[src/rtl/clock_pkg.sv]
// clock_pkg: shared constants and helpers for the programmable clock divider.
//   DIV_WIDTH_DEF     default width of the divide-ratio input and period counter
//   MIN_RATIO         smallest period the divider can produce (one high, one low cycle)
//   DEFAULT_RATIO_DEF ratio in force after reset until the first period start
//   eff_ratio()       clamps a requested ratio to at least MIN_RATIO
package clock_pkg;

  localparam int unsigned DIV_WIDTH_DEF     = 8;
  localparam int unsigned MIN_RATIO         = 2;
  localparam int unsigned DEFAULT_RATIO_DEF = 2;

  // Ratios 0 and 1 cannot form a period with both phases, so they behave as 2.
  function automatic int unsigned eff_ratio(input int unsigned r);
    return (r < MIN_RATIO) ? MIN_RATIO : r;
  endfunction

endpackage

[src/rtl/period_counter.sv]
// period_counter: modulo-N counter for the clock divider.
//   i_clk        board clock, rising edge
//   i_reset      synchronous active-high reset, returns counter to pre-start
//   i_enable     advance the counter; when low everything holds
//   i_div_ratio  requested period, sampled only when a new period starts
//   o_start      next edge begins a new period (pre-start exit or wrap)
//   o_cnt_nxt    counter value after the next edge
//   o_ratio_nxt  latched (clamped) ratio after the next edge
module period_counter
  import clock_pkg::*;
#(
  parameter int unsigned DIV_WIDTH     = DIV_WIDTH_DEF,
  parameter int unsigned DEFAULT_RATIO = DEFAULT_RATIO_DEF
) (
  input  logic                 i_clk,
  input  logic                 i_reset,
  input  logic                 i_enable,
  input  logic [DIV_WIDTH-1:0] i_div_ratio,
  output logic                 o_start,
  output logic [DIV_WIDTH-1:0] o_cnt_nxt,
  output logic [DIV_WIDTH-1:0] o_ratio_nxt
);

  localparam logic [DIV_WIDTH-1:0] RstRatio = DIV_WIDTH'(eff_ratio(DEFAULT_RATIO));

  // r_started low is the pre-start state: no period is running yet.
  logic                 r_started;
  logic [DIV_WIDTH-1:0] r_cnt;
  logic [DIV_WIDTH-1:0] r_ratio;

  logic                 w_started_nxt;
  logic [DIV_WIDTH-1:0] w_ratio_eff;
  logic                 w_last;

  always_comb begin
    w_ratio_eff   = DIV_WIDTH'(eff_ratio(32'(i_div_ratio)));
    w_last        = (r_cnt == (r_ratio - DIV_WIDTH'(1)));
    w_started_nxt = r_started;
    o_start       = 1'b0;
    o_cnt_nxt     = r_cnt;
    o_ratio_nxt   = r_ratio;
    if (i_enable) begin
      if (!r_started || w_last) begin
        // Period start: the only point where a new ratio may take effect.
        o_start       = 1'b1;
        w_started_nxt = 1'b1;
        o_cnt_nxt     = '0;
        o_ratio_nxt   = w_ratio_eff;
      end else begin
        o_cnt_nxt = r_cnt + DIV_WIDTH'(1);
      end
    end
  end

  always_ff @(posedge i_clk) begin
    if (i_reset) begin
      r_started <= 1'b0;
      r_cnt     <= '0;
      r_ratio   <= RstRatio;
    end else begin
      r_started <= w_started_nxt;
      r_cnt     <= o_cnt_nxt;
      r_ratio   <= o_ratio_nxt;
    end
  end

endmodule

[src/rtl/clock_generator.sv]
// clock_generator: synchronous programmable clock divider with rise/fall strobes.
//   clk         board clock, rising edge
//   reset       synchronous active-high reset (priority over enable)
//   enable      low freezes the divider; strobes are forced low
//   div_ratio   requested period of clock in clk cycles (0 and 1 act as 2)
//   clock       registered divided clock, high for floor(N/2) cycles per period
//   rise_pulse  one-cycle strobe on the edge where clock went 0->1
//   fall_pulse  one-cycle strobe on the edge where clock went 1->0
module clock_generator
  import clock_pkg::*;
#(
  parameter int unsigned DIV_WIDTH     = DIV_WIDTH_DEF,
  parameter int unsigned DEFAULT_RATIO = DEFAULT_RATIO_DEF
) (
  input  logic                 clk,
  input  logic                 reset,
  input  logic                 enable,
  input  logic [DIV_WIDTH-1:0] div_ratio,
  output logic                 clock,
  output logic                 rise_pulse,
  output logic                 fall_pulse
);

  logic                 w_start;
  logic [DIV_WIDTH-1:0] w_cnt_nxt;
  logic [DIV_WIDTH-1:0] w_ratio_nxt;
  logic [DIV_WIDTH-1:0] w_high_len;
  logic                 w_clock_nxt;

  logic r_clock;
  logic r_rise;
  logic r_fall;

  period_counter #(
    .DIV_WIDTH    (DIV_WIDTH),
    .DEFAULT_RATIO(DEFAULT_RATIO)
  ) u_period_counter (
    .i_clk      (clk),
    .i_reset    (reset),
    .i_enable   (enable),
    .i_div_ratio(div_ratio),
    .o_start    (w_start),
    .o_cnt_nxt  (w_cnt_nxt),
    .o_ratio_nxt(w_ratio_nxt)
  );

  // Decode from the counter's next state so clock and strobes land on the same
  // edge as the count they describe; the odd extra cycle falls in the low phase.
  always_comb begin
    w_high_len  = w_ratio_nxt >> 1;
    w_clock_nxt = (w_cnt_nxt < w_high_len);
  end

  always_ff @(posedge clk) begin
    if (reset) begin
      r_clock <= 1'b0;
      r_rise  <= 1'b0;
      r_fall  <= 1'b0;
    end else if (enable) begin
      r_clock <= w_clock_nxt;
      // Every period start is a rise because the high phase is never empty.
      r_rise  <= w_start;
      r_fall  <= r_clock & ~w_clock_nxt;
    end else begin
      r_rise <= 1'b0;
      r_fall <= 1'b0;
    end
  end

  assign clock      = r_clock;
  assign rise_pulse = r_rise;
  assign fall_pulse = r_fall;

endmodule

[config.mk]
export PLATFORM = ihp-sg13g2
export DESIGN_NAME = clock_generator
export DESIGN_NICKNAME = d
export VERILOG_FILES = /design/src/rtl/clock_pkg.sv /design/src/rtl/period_counter.sv /design/src/rtl/clock_generator.sv
export SDC_FILE = /design/constraint.sdc
export NUM_CORES = 1
export LEC_CHECK = 0
export BUFFER_PORTS_ARGS = -buffer_cell sg13g2_buf_2
export CORE_MARGIN = 25
export CORE_UTILIZATION = 53
export DETAILED_ROUTE_END_ITERATION = 8
export PLACE_DENSITY = 0.84
export SYNTH_ARGS = -nofsm -noshare
export SYNTH_HDL_FRONTEND = slang
export SYNTH_SLANG_ARGS = --single-unit
[constraint.sdc]
create_clock -name clk -period 1.5 [get_ports clk]
set_input_delay 0.225 -clock clk [delete_from_list [all_inputs] [get_ports clk]]
set_output_delay 0.225 -clock clk [all_outputs]
set_load 0.02 [all_outputs]
# Yosys cells after proc, flatten, opt, wreduce, memory -nomap -nowiden
# Index checks and enable logic that the tools add are counted.
# word_totals
ff_bits,20
output_inout_bits,3
input_bits,11
elab_cells,25
# classes
n_eq_ne,1
n_reduce_logical,4
add_sub_neg,2
bitwise,3
n_lt_le_gt_ge,2
muxes,6
# op_table
op,n
$mux 8,5
$add 8x1->8 const B,1
$eq 8x8->1,1
$lt 8x2->1 const B,1
$lt 8x7->1,1
$sub 8x1->8 const B,1
$not 1->1,2
$reduce_and 2->1,1
$reduce_or 2->1,1
$and 1x1->1,1
$logic_not 1->1,1
$logic_or 1x1->1,1
$mux 1,1

# Depth between registers and ports, before layout
# Gate-level depths: netlist of run 1.
# depth
word_depth,8
ltp_mapped,10
ltp_nobuf,7

# Cells and area by module
# From an unflattened synthesis of run 1, not the netlist that was laid out.
# hier_totals
cells_unflattened,183
area_unflattened_um2,2692.5
# by_module_without_submodules
mod,n_inst,cells_each,seq_area_each_um2,area_each_um2
period_counter,1,146,832.8,2242.6
clock_generator,1,37,147.0,449.9

# Worst setup path after synthesis of run 1
# Ideal clock, no wire load.
# synth_path
path_kind,input -> register
startpoint,in enable
endpoint,"reg r_fall, in the netlist fall_pulse"
setup_ns,0.120
required_ns,1.380
path_buffers,3
path_slack_ns,0.013
path_stages,10
arrival_time_ns,1.367
path_cell_list,buf_2 and4_1 buf_1 and3_1 buf_1 nand3b_1 a21oi_1 or3_1 a22oi_1 and4_1
# synth_between
elab_chain_cells,4
word_cells_on_any_way,7
cone_classes,order compare (1); mux (2); bitwise (3); reduce/logical (1)
# synth_rtl
element,line_no,source
"start, declared",clock_generator.sv:17,"input logic enable,"
$mux 8,period_counter.sv:42,if (i_enable) begin
$lt 8x7->1,clock_generator.sv:51,w_clock_nxt = (w_cnt_nxt < w_high_len);
$not 1->1,clock_generator.sv:63,r_fall <= r_clock & ~w_clock_nxt;
$and 1x1->1,clock_generator.sv:63,
"end signal, assigned",clock_generator.sv:63,
"end, declared",clock_generator.sv:32,logic r_fall;
# Parallel ways exist; a longest one is shown, timed or not.
# A chain may end at the register's enable or synchronous reset.

# Worst setup path after layout of run 1
# layout_path
startpoint,reg u_period_counter.r_ratio[2]
endpoint,reg u_period_counter.r_cnt[1]
# layout_between
elab_chain_cells,5
# layout_rtl
element,line_no,source
"start, declared",period_counter.sv:29,logic [DIV_WIDTH-1:0] r_ratio;
"start signal, assigned",period_counter.sv:59,r_ratio <= RstRatio;
"start signal, assigned",period_counter.sv:63,r_ratio <= o_ratio_nxt;
$sub 8x1->8,period_counter.sv:37,w_last = (r_cnt == (r_ratio - DIV_WIDTH'(1)));
$eq 8x8->1,period_counter.sv:37,
$logic_or 1x1->1,period_counter.sv:43,if (!r_started || w_last) begin
$mux 8,period_counter.sv:43,
$mux 8,period_counter.sv:42,
"end signal, assigned",period_counter.sv:62,r_cnt <= o_cnt_nxt;
"end, declared",period_counter.sv:28,logic [DIV_WIDTH-1:0] r_cnt;
# Every way passes these cells.

==> impl_metrics.py, run 1 <==
metrics = {
    "outcome": {
        "status": "finished, final reports clean",
    },
    "layout": {
        "drive_above_1_share": 0.1355,
        "stdcell_count": 214,
        "final_util": 0.6648,
        "fin_nets": 227,
        "finalInstanceArea_um2": 2850,
        "mostFrequentLayoutCells": "21 x buf_2, 20 x tiehi, 18 x buf_1, 17 x dfrbpq_1, 14 x nor2_1",
        "fill_cells": 214,
        "area_growth_pct": 17.85,
        "insertedDiodeCount": 0,
        "final_common_cell": "buf_2",
    },
    "placement": {
        "gp_congestion": 0.4853,
        "io_buffers": 13,
        "dp_hpwl_um": 3262,
        "dp_cells": 201,
        "post_dp_cell_area_um2": 2716,
        "pre_cts_slack_ns": 0.01672,
    },
    "setup_path": {
        "critPathMaxStageDelay_ns": 0.22,
        "critical_path_class": "reg -> reg",
        "end_kind": "flop",
        "worstPathMaxFanout": 6,
        "cp.arrival_ns": 1.50,
        "worstPathRequired_ns": 1.58,
        "worstPathCellList": "xnor2_1 -> and3_1 -> a221oi_1 -> a221oi_1 -> a22oi_1 -> buf_2 -> nand2_2 -> buf_4 -> nor2_1",
        "crit_family": "compound AO/OA/AOI/OAI gates",
        "worst_path_max_delay_cell": "dfrbpq_2",
        "cp_common_cell": "a221oi_1",
        "r2r_slack_ns": 0.08,
        "worstSetupStartpointType": "flop",
        "critical_path_buf_inv_count": 2,
    },
    "synth": {
        "syn-instance-count": 160,
        "ys_seq_area_frac": 0.4051,
        "syn_area_um2": 2419,
        "yosysWarnings": 1,
        "synth.area.top_cells": "dfrbpq_1 41%, xnor2_1 6.0%, mux2_1 4.5%, nor2_1 4.2%, and2_1 4.1%",
        "synth-seq-cells": 20,
        "yosys.area.top_type": "dfrbpq_1",
        "synth_area_per_cell_um2": 15.12,
        "netlist.area_leader.share": 0.4051,
        "synth_cell_type_count": 32,
    },
    "drt": {
        "viasPerCell": 5.650,
        "drcViolationCount": 0,
        "dr.pass1.iters": 6,
        "dr.first_iter.drc_count": 100,
        "wl_um": 4162,
        "wl_per_cell_um": 19.45,
        "ant_nets": 0,
        "vias": 1209,
    },
    "sta": {
        "final.period_utilization": 0.9472,
        "setup_slack_ns": 0.07920,
        "relSlewSlack": 0.9333,
        "setup_viol": 0,
        "worst_slew_pin_slew_ns": 0.1674,
        "fin_skew_ns": 0.01030,
        "clock.fmax_ghz": 0.7038,
        "min_period_ns": 1.421,
        "holdWs_ns": 0.1829,
        "slew_viol_final": 0,
        "hold_viol": 0,
        "drv_fanout": 0,
    },
    "pwr": {
        "seqPwrFrac": 0.690,
        "p_comb_frac": 0.148,
        "clkPwrFrac": 0.162,
        "leakagePower_nw": 102.8,
        "p_sw_frac": 0.1874,
        "powerDensity_nw_per_um2": 384.2,
        "ir_drop_uv": 3554,
        "p_sw_uw": 205.2,
        "p_int_uw": 889.8,
    },
    "global_route": {
        "antenna_found_initial": 0,
        "grt.total_usage": 0.04217,
        "grt_pass1_wl_um": 6444,
        "first_global_vias": 1120,
        "grt_max_degree": 9,
        "gr-total-overflow": 0,
    },
    "floorplan": {
        "dieHeight_um": 117.6,
        "dieArea_um2": 13820,
        "core-area_um2": 4287,
        "io-pin-count": 14,
        "start_util": 0.5641,
        "tapCellCount": 0,
        "num_rows": 17,
        "die_w_um": 117.6,
    },
    "cts": {
        "clockBufferDepth": 2,
        "clock_latency_ns": 0.20,
        "cts_tree": "built",
        "clockRootBuffer": "buf_2",
        "htreeDepth": 2,
        "hold_buffers": 0,
        "cts_buffers": 5,
        "clk_pin_slew_worst_paths_ns": 0.06,
        "cts_num_sinks": 20,
    },
    "job": {
        "drv_cap": 0,
    },
    "hold_path": {
        "hp-class": "in -> reg",
    },
}
## path summary, 6_finish.rpt
check / startpoint / to / cells past startpoint
max: u_period_counter.r_ratio[2]$_SDFF_PP0_ / u_period_counter.r_cnt[1]$_SDFF_PP0_ / 9
min: reset / u_period_counter.r_started$_SDFFE_PP0P_ / 2
max reg2reg: u_period_counter.r_ratio[2]$_SDFF_PP0_ / u_period_counter.r_cnt[1]$_SDFF_PP0_ / 9
min reg2reg: u_period_counter.r_started$_SDFFE_PP0P_ / u_period_counter.r_started$_SDFFE_PP0P_ / 2
## kinds of logic (layout without fill, tap and decap cells)
kind of cell              Yosys count  count (layout)  synth area share
DFF                                20              20            0.4051
and+or+nand+nor                    73              73            0.2866
AOI/OAI and AO/OA                  29              29            0.1222
xor gates and xnor gates           14              14           0.08403
buffers and inverters              17              52           0.05402
other                               1              20          0.003001
muxes                               6               6           0.04501
## per-layer routing
layer / up-vias / share of wire / track usage / routed length (um)
Metal1: 654 / - / - / -
Metal2: 510 / 0.50 / 0.1010 / 2084
Metal3: 41 / 0.45 / 0.07095 / 1877
Metal4: 4 / 0.047 / 0 / 194
Metal5: - / 0.0014 / 0 / 6
## flip-flops by register name, summed over array words and instances (netlist names)
name,cells
clock,1
fall_pulse,1
rise_pulse,1
u_period_counter.r_cnt,8
u_period_counter.r_ratio,8
u_period_counter.r_started,1
## per-stage QoR
step                setup TNS [ns]  power [mW]
finish                           0       1.095
global placement                 0      0.9097
floorplan                        0      0.8763
CTS                              0       1.089
global route              -0.06758       1.142
detailed placement               0      0.9144
## Yosys cell counts (all sizes together)
| master | n |
|---|---|
| dfrbpq | 20 |
| nor2 | 14 |
| and2 | 11 |
| a21oi | 10 |
| inv | 10 |
| xnor2 | 10 |
| o21ai | 9 |
| buf | 7 |
| nand2 | 7 |
| nand2b | 7 |
| mux2 | 6 |
| nand3 | 6 |
| nor2b | 6 |
| a22oi | 5 |
| nor3 | 4 |
| nor4 | 4 |
| or3 | 4 |
| xor2 | 4 |
| a221oi | 3 |
| and3 | 3 |
| a21o | 2 |
| and4 | 2 |
| or2 | 2 |
| nand3b | 1 |
| nand4 | 1 |
| or4 | 1 |
| tiehi | 1 |
## power groups by stage
stage	combinational (mW)	sequential (mW)	clock (mW)
after floorplan	0.106	0.770	0
after detailed placement	0.148	0.766	0
after global placement	0.144	0.765	0
after global routing	0.178	0.756	0.208
after CTS	0.149	0.754	0.186
final	0.162	0.756	0.178
## timing repair
action	4_1_cts	5_1_grt
setup buffers	0	8
setup endpoints to repair	1	15
pin swaps	0	7
cloned	0	0
gates resized for setup	1	8
## layout make-up
cell class / count / area, um^2 / area share
Clock buffer: 5 / 45.36 / 0.01591
Timing Repair Buffer: 37 / 319.3 / 0.1120
Tie cell: 20 / 145.2 / 0.05092
Inverter: 10 / 54.43 / 0.01910
Multi-Input combinational cell: 122 / 1301 / 0.4564
Sequential cell: 20 / 985.2 / 0.3456
Power figures use the tool's default switching activity.
==> run 2: changes to the inputs <==
CORE_ASPECT_RATIO = 2   (was default)
CORE_UTILIZATION = 30   (was 53)
PLACE_DENSITY = 0.55   (was 0.84)
==> impl_metrics.py, run 2 (synthesis results as in run 1) <==
metrics = {
    "outcome": {
        "status": "finished, final reports clean",
    },
    "pwr": {
        "p_total_mw": 1.194,
        "powerDensity_nw_per_um2": 398.0,
        "ir_drop_uv": 2104,
        "leakagePower_nw": 308.5,
    },
    "floorplan": {
        "dieHeight_um": 177.0,
        "num_rows": 33,
        "die_w_um": 113.5,
        "dieArea_um2": 20090,
        "tapCellCount": 0,
        "io-pin-count": 14,
        "start_util": 0.3084,
        "core-area_um2": 7844,
    },
    "global_route": {
        "grt_pass1_wl_um": 7524,
        "grt.total_usage": 0.03547,
        "first_global_vias": 1143,
        "grt_max_degree": 9,
        "gr-total-overflow": 0,
        "antenna_found_initial": 0,
    },
    "drt": {
        "wl_um": 4902,
        "drcViolationCount": 0,
        "wl_per_cell_um": 22.18,
        "dr.first_iter.drc_count": 60,
        "viasPerCell": 5.507,
        "dr.pass1.iters": 4,
        "ant_nets": 0,
        "vias": 1217,
    },
    "sta": {
        "relSlewSlack": 0.9292,
        "clock.fmax_ghz": 0.7015,
        "drv_fanout": 0,
        "hold_viol": 0,
        "fin_skew_ns": 0.004176,
        "final.period_utilization": 0.9503,
        "min_period_ns": 1.425,
        "setup_viol": 0,
        "worst_slew_pin_slew_ns": 0.1776,
        "rsz0062_at_grt": "yes",
        "slew_viol_final": 0,
    },
    "placement": {
        "io_buffers": 13,
        "post_dp_cell_area_um2": 2783,
        "dp_hpwl_um": 3955,
        "gp_congestion": 0.4605,
    },
    "setup_path": {
        "critical_path_class": "reg -> reg",
        "worstSetupStartpointType": "flop",
        "cp.arrival_ns": 1.50,
        "worstPathMaxFanout": 5,
        "end_kind": "flop",
        "worstPathRequired_ns": 1.58,
    },
    "layout": {
        "area_growth_pct": 24.01,
        "finalInstanceArea_um2": 2999,
        "insertedDiodeCount": 0,
        "fin_nets": 234,
        "drive_above_1_share": 0.1900,
        "mostFrequentLayoutCells": "23 x buf_1, 20 x tiehi, 16 x dfrbpq_1, 16 x buf_2",
        "fill_cells": 537,
        "top_regs": "u_period_counter.r_cnt: 8 flops, u_period_counter.r_ratio: 8 flops",
        "final_common_cell": "buf_1",
    },
    "cts": {
        "clockRootBuffer": "buf_4",
        "clock_latency_ns": 0.19,
        "cts_buffers": 5,
        "clk_pin_slew_worst_paths_ns": 0.04,
        "clockBufferDepth": 2,
        "cts_num_sinks": 20,
        "htreeDepth": 2,
        "cts_tree": "built",
    },
    "hold_path": {
        "hp-class": "in -> reg",
    },
    "job": {
        "drv_cap": 0,
    },
}
-- run 2: changes by cell type in the layout (fill, tap and decap cells not counted), sizes merged --
cell and delta:
buf +7
-- run 2: layer usage --
| metal | vias up | global-route usage | wire [um] |
|---|---|---|---|
| Metal1 | 672 | - | - |
| Metal2 | 529 | 0.1176 | 3455 |
| Metal3 | 16 | 0.03401 | 1324 |
| Metal4 | 0 | 0 | 123 |
| Metal5 | - | 0 | 0 |
-- run 2: through the flow --
stage            util  setup TNS (ns)  instances  hold slack (ns)  setup WS, ns
2_1_floorplan       -               0        179           0.2771       0.01306
3_3_place_gp   0.3548               0        206           0.3125       0.01798
3_5_place_dp   0.3548               0        206           0.3070       0.03301
4_1_cts        0.3641               0        211           0.1852       0.01357
5_1_grt        0.3824         -0.3539        221           0.1913      -0.04354
6_report       0.3824               0        221           0.1928       0.07456
-- run 2: worst paths after layout --
path | start | to | slack (ns) | depth (start not counted)
worst max register to register | u_period_counter.r_ratio[2]$_SDFF_PP0_ | u_period_counter.r_ratio[4]$_SDFF_PP0_ | 0.07 | 9
worst max-delay path | u_period_counter.r_ratio[2]$_SDFF_PP0_ | u_period_counter.r_ratio[4]$_SDFF_PP0_ | 0.07 | 9
worst min register to register | u_period_counter.r_started$_SDFFE_PP0P_ | u_period_counter.r_started$_SDFFE_PP0P_ | 0.32 | 2
worst min-delay path | reset | u_period_counter.r_started$_SDFFE_PP0P_ | 0.19 | 2
-- run 2: cell type report --
type / count / area, um^2 / share of cell area
clock buffers: 5 / 72.58 / 0.02420
inverters: 10 / 54.43 / 0.01815
multi-input cells: 122 / 1337 / 0.4459
flip-flops and latches: 20 / 987.0 / 0.3291
tie cells: 20 / 145.2 / 0.04840
repair buffers: 44 / 402.8 / 0.1343
-- run 2: power by group --
part           internal, mW  switching (mW)
Sequential            0.748          0.0160
Combinational        0.0904          0.0893
Clock                 0.123           0.127
Total                 0.961           0.232
-- run 2: timing repair --
item / 4_1_cts / 5_1_grt
hold buffers: 0 / 0
endpoints found under the hold margin: 0 / 0
resized for setup: 0 / 18
setup endpoints to repair: 0 / 17
setup buffers: 0 / 10
-- run 2: critical path, stage by stage (launching register included) --
cell      delay, ns
dfrbpq_2       0.20
nor4_2         0.17
buf_2          0.13
xnor2_1        0.09
or3_1          0.12
a21oi_2        0.07
a22oi_1        0.15
buf_4          0.16
mux2_1         0.16
and2_1         0.07
==> run 3: changes to the inputs <==
PLACE_DENSITY = default   (was 0.55)
==> impl_metrics.py, run 3 (synthesis results as in run 1) <==
metrics = {
    "layout": {
        "area_growth_pct": 20.86,
        "drive_above_1_share": 0.1514,
        "multi_input_area_um2": 1301,
        "seq_area_um2": 988.8,
        "fill_cells": 531,
        "mostFrequentLayoutCells": "20 x tiehi, 20 x buf_1, 18 x buf_2, 15 x dfrbpq_1, 14 x nor2_1",
        "fin_nets": 231,
        "insertedDiodeCount": 0,
        "top_regs": "u_period_counter.r_cnt: 8 flops, u_period_counter.r_ratio: 8 flops",
        "final_util": 0.3727,
    },
    "drt": {
        "dr.pass1.iters": 4,
        "wl_um": 4693,
        "metal2Wirelength_um": 3240,
        "wl_metal4_um": 304,
        "wl_metal3_um": 1147,
        "ant_nets": 0,
        "drcViolationCount": 0,
        "vias": 1208,
        "dr.first_iter.drc_count": 72,
        "wl_per_cell_um": 21.53,
        "viasPerCell": 5.541,
    },
    "cts": {
        "cts_buffers": 5,
        "htreeDepth": 2,
        "clock_latency_ns": 0.19,
        "hold_buffers": 0,
        "cts_tree": "built",
        "clockBufferDepth": 2,
        "clk_pin_slew_worst_paths_ns": 0.04,
        "cts_num_sinks": 20,
        "clockRootBuffer": "buf_4",
    },
    "setup_path": {
        "worstSetupStartpointType": "flop",
        "reg2reg_to": "u_period_counter.r_ratio[3]$_SDFF_PP0_",
        "worstPathMaxFanout": 8,
        "critPathMaxStageDelay_ns": 0.20,
        "reg2reg_depth": 8,
        "worstPathRequired_ns": 1.57,
        "critical_path_buf_inv_count": 1,
        "r2r_slack_ns": 0.09,
        "r2r-start": "u_period_counter.r_ratio[1]$_SDFF_PP1_",
        "end_kind": "flop",
        "crit_family": "compound AO/OA/AOI/OAI gates",
        "cp.arrival_ns": 1.48,
        "critical_path_class": "reg -> reg",
        "worstPathCellList": "nor4_2 -> nand3_1 -> a21o_1 -> a221oi_1 -> a22oi_1 -> buf_8 -> mux2_1 -> and2_1",
        "worst_path_max_delay_cell": "dfrbpq_2",
    },
    "pwr": {
        "p_int_uw": 954.5,
        "p_sw_uw": 224.2,
        "p_sw_frac": 0.1901,
        "powerDensity_nw_per_um2": 403.3,
        "ir_drop_uv": 2063,
        "p_total_mw": 1.179,
        "leakagePower_nw": 314.7,
        "seqPwrFrac": 0.645,
        "p_comb_frac": 0.146,
        "clkPwrFrac": 0.208,
    },
    "floorplan": {
        "core-area_um2": 7844,
        "tapCellCount": 0,
        "io-pin-count": 14,
        "die_w_um": 113.5,
        "dieHeight_um": 177.0,
        "num_rows": 33,
        "dieArea_um2": 20090,
        "start_util": 0.3084,
    },
    "outcome": {
        "status": "finished, final reports clean",
    },
    "global_route": {
        "grt_max_degree": 9,
        "grt.total_usage": 0.03474,
        "first_global_vias": 1160,
        "gr-total-overflow": 0,
        "antenna_found_initial": 0,
        "grt_pass1_wl_um": 7322,
    },
    "placement": {
        "dp_hpwl_um": 3844,
        "io_buffers": 13,
        "gp_congestion": 0.4608,
        "pre_cts_slack_ns": 0.01590,
    },
    "sta": {
        "drv_fanout": 0,
        "slew_viol_final": 0,
        "worst_slew_pin_slew_ns": 0.1783,
        "final.period_utilization": 0.9385,
        "fin_skew_ns": 0.006268,
        "setup_viol": 0,
        "setup_slack_ns": 0.09228,
        "relSlewSlack": 0.9289,
        "setup_tns_ns": 0,
        "hold_viol": 0,
        "holdWs_ns": 0.1938,
        "clock.fmax_ghz": 0.7104,
        "min_period_ns": 1.408,
        "rsz0062_at_grt": "yes",
    },
    "hold_path": {
        "hold_depth": 2,
        "worstHoldEndpoint": "u_period_counter.r_started$_SDFFE_PP0P_",
        "min-delay-start": "reset",
        "hp-class": "in -> reg",
    },
    "job": {
        "drv_cap": 0,
    },
}
run 3: cell count changes in the layout (fill, tap and decap cells not counted), sizes merged:
cell / before / now
buf: 49 / 46
run 3: timing repair:
| action | CTS | global route |
|---|---|---|
| resized for setup | 0 | 13 |
| pin swaps | 1 | 8 |
| endpoints found under the setup margin | 1 | 18 |
| setup buffers | 0 | 5 |
| gates cloned | 0 | 0 |
run 3: worst max path at each step:
stage,startpoint,to,slack [ns],depth (start not counted)
2_1_floorplan,enable,fall_pulse$_SDFF_PP0_,0.01,10
3_3_place_gp,u_period_counter.r_ratio[1]$_SDFF_PP1_,u_period_counter.r_ratio[0]$_SDFFE_PP0P_,0.02,10
3_5_place_dp,u_period_counter.r_ratio[1]$_SDFF_PP1_,u_period_counter.r_ratio[0]$_SDFFE_PP0P_,0.02,10
4_1_cts,u_period_counter.r_ratio[1]$_SDFF_PP1_,u_period_counter.r_ratio[0]$_SDFFE_PP0P_,0.0005,10
5_1_grt,u_period_counter.r_ratio[1]$_SDFF_PP1_,u_period_counter.r_ratio[0]$_SDFFE_PP0P_,-0.009,10
6_report,u_period_counter.r_ratio[1]$_SDFF_PP1_,u_period_counter.r_ratio[3]$_SDFF_PP0_,0.09,8
run 3: layer usage:
metal,up-vias,share of wire,global-route usage
Metal1,662,-,-
Metal2,515,0.69,0.1138
Metal3,31,0.24,0.03273
Metal4,0,0.065,0.002129
Metal5,-,0,0
run 3: cell type report:
class | instances | share of cell area
Clock buffer | 5 | 0.02483
Inverter | 10 | 0.01862
Multi-Input combinational cell | 122 | 0.4451
Sequential cell | 20 | 0.3383
Tie cell | 20 | 0.04966
Timing Repair Buffer | 41 | 0.1235
run 3: per-stage QoR:
step                      area (um^2)  cells
after floorplan                  2556    179
after global placement           2783    208
after detailed placement         2783    208
after CTS                        2856    213
after global routing             2923    218
final                            2923    218
run 3: power groups by stage:
stage	Combinational [mW]	Sequential [mW]	Clock [mW]
floorplan	0.106	0.770	0
global placement	0.163	0.767	0
detailed placement	0.164	0.768	0
CTS	0.165	0.759	0.258
global route	0.192	0.762	0.281
finish	0.172	0.761	0.246
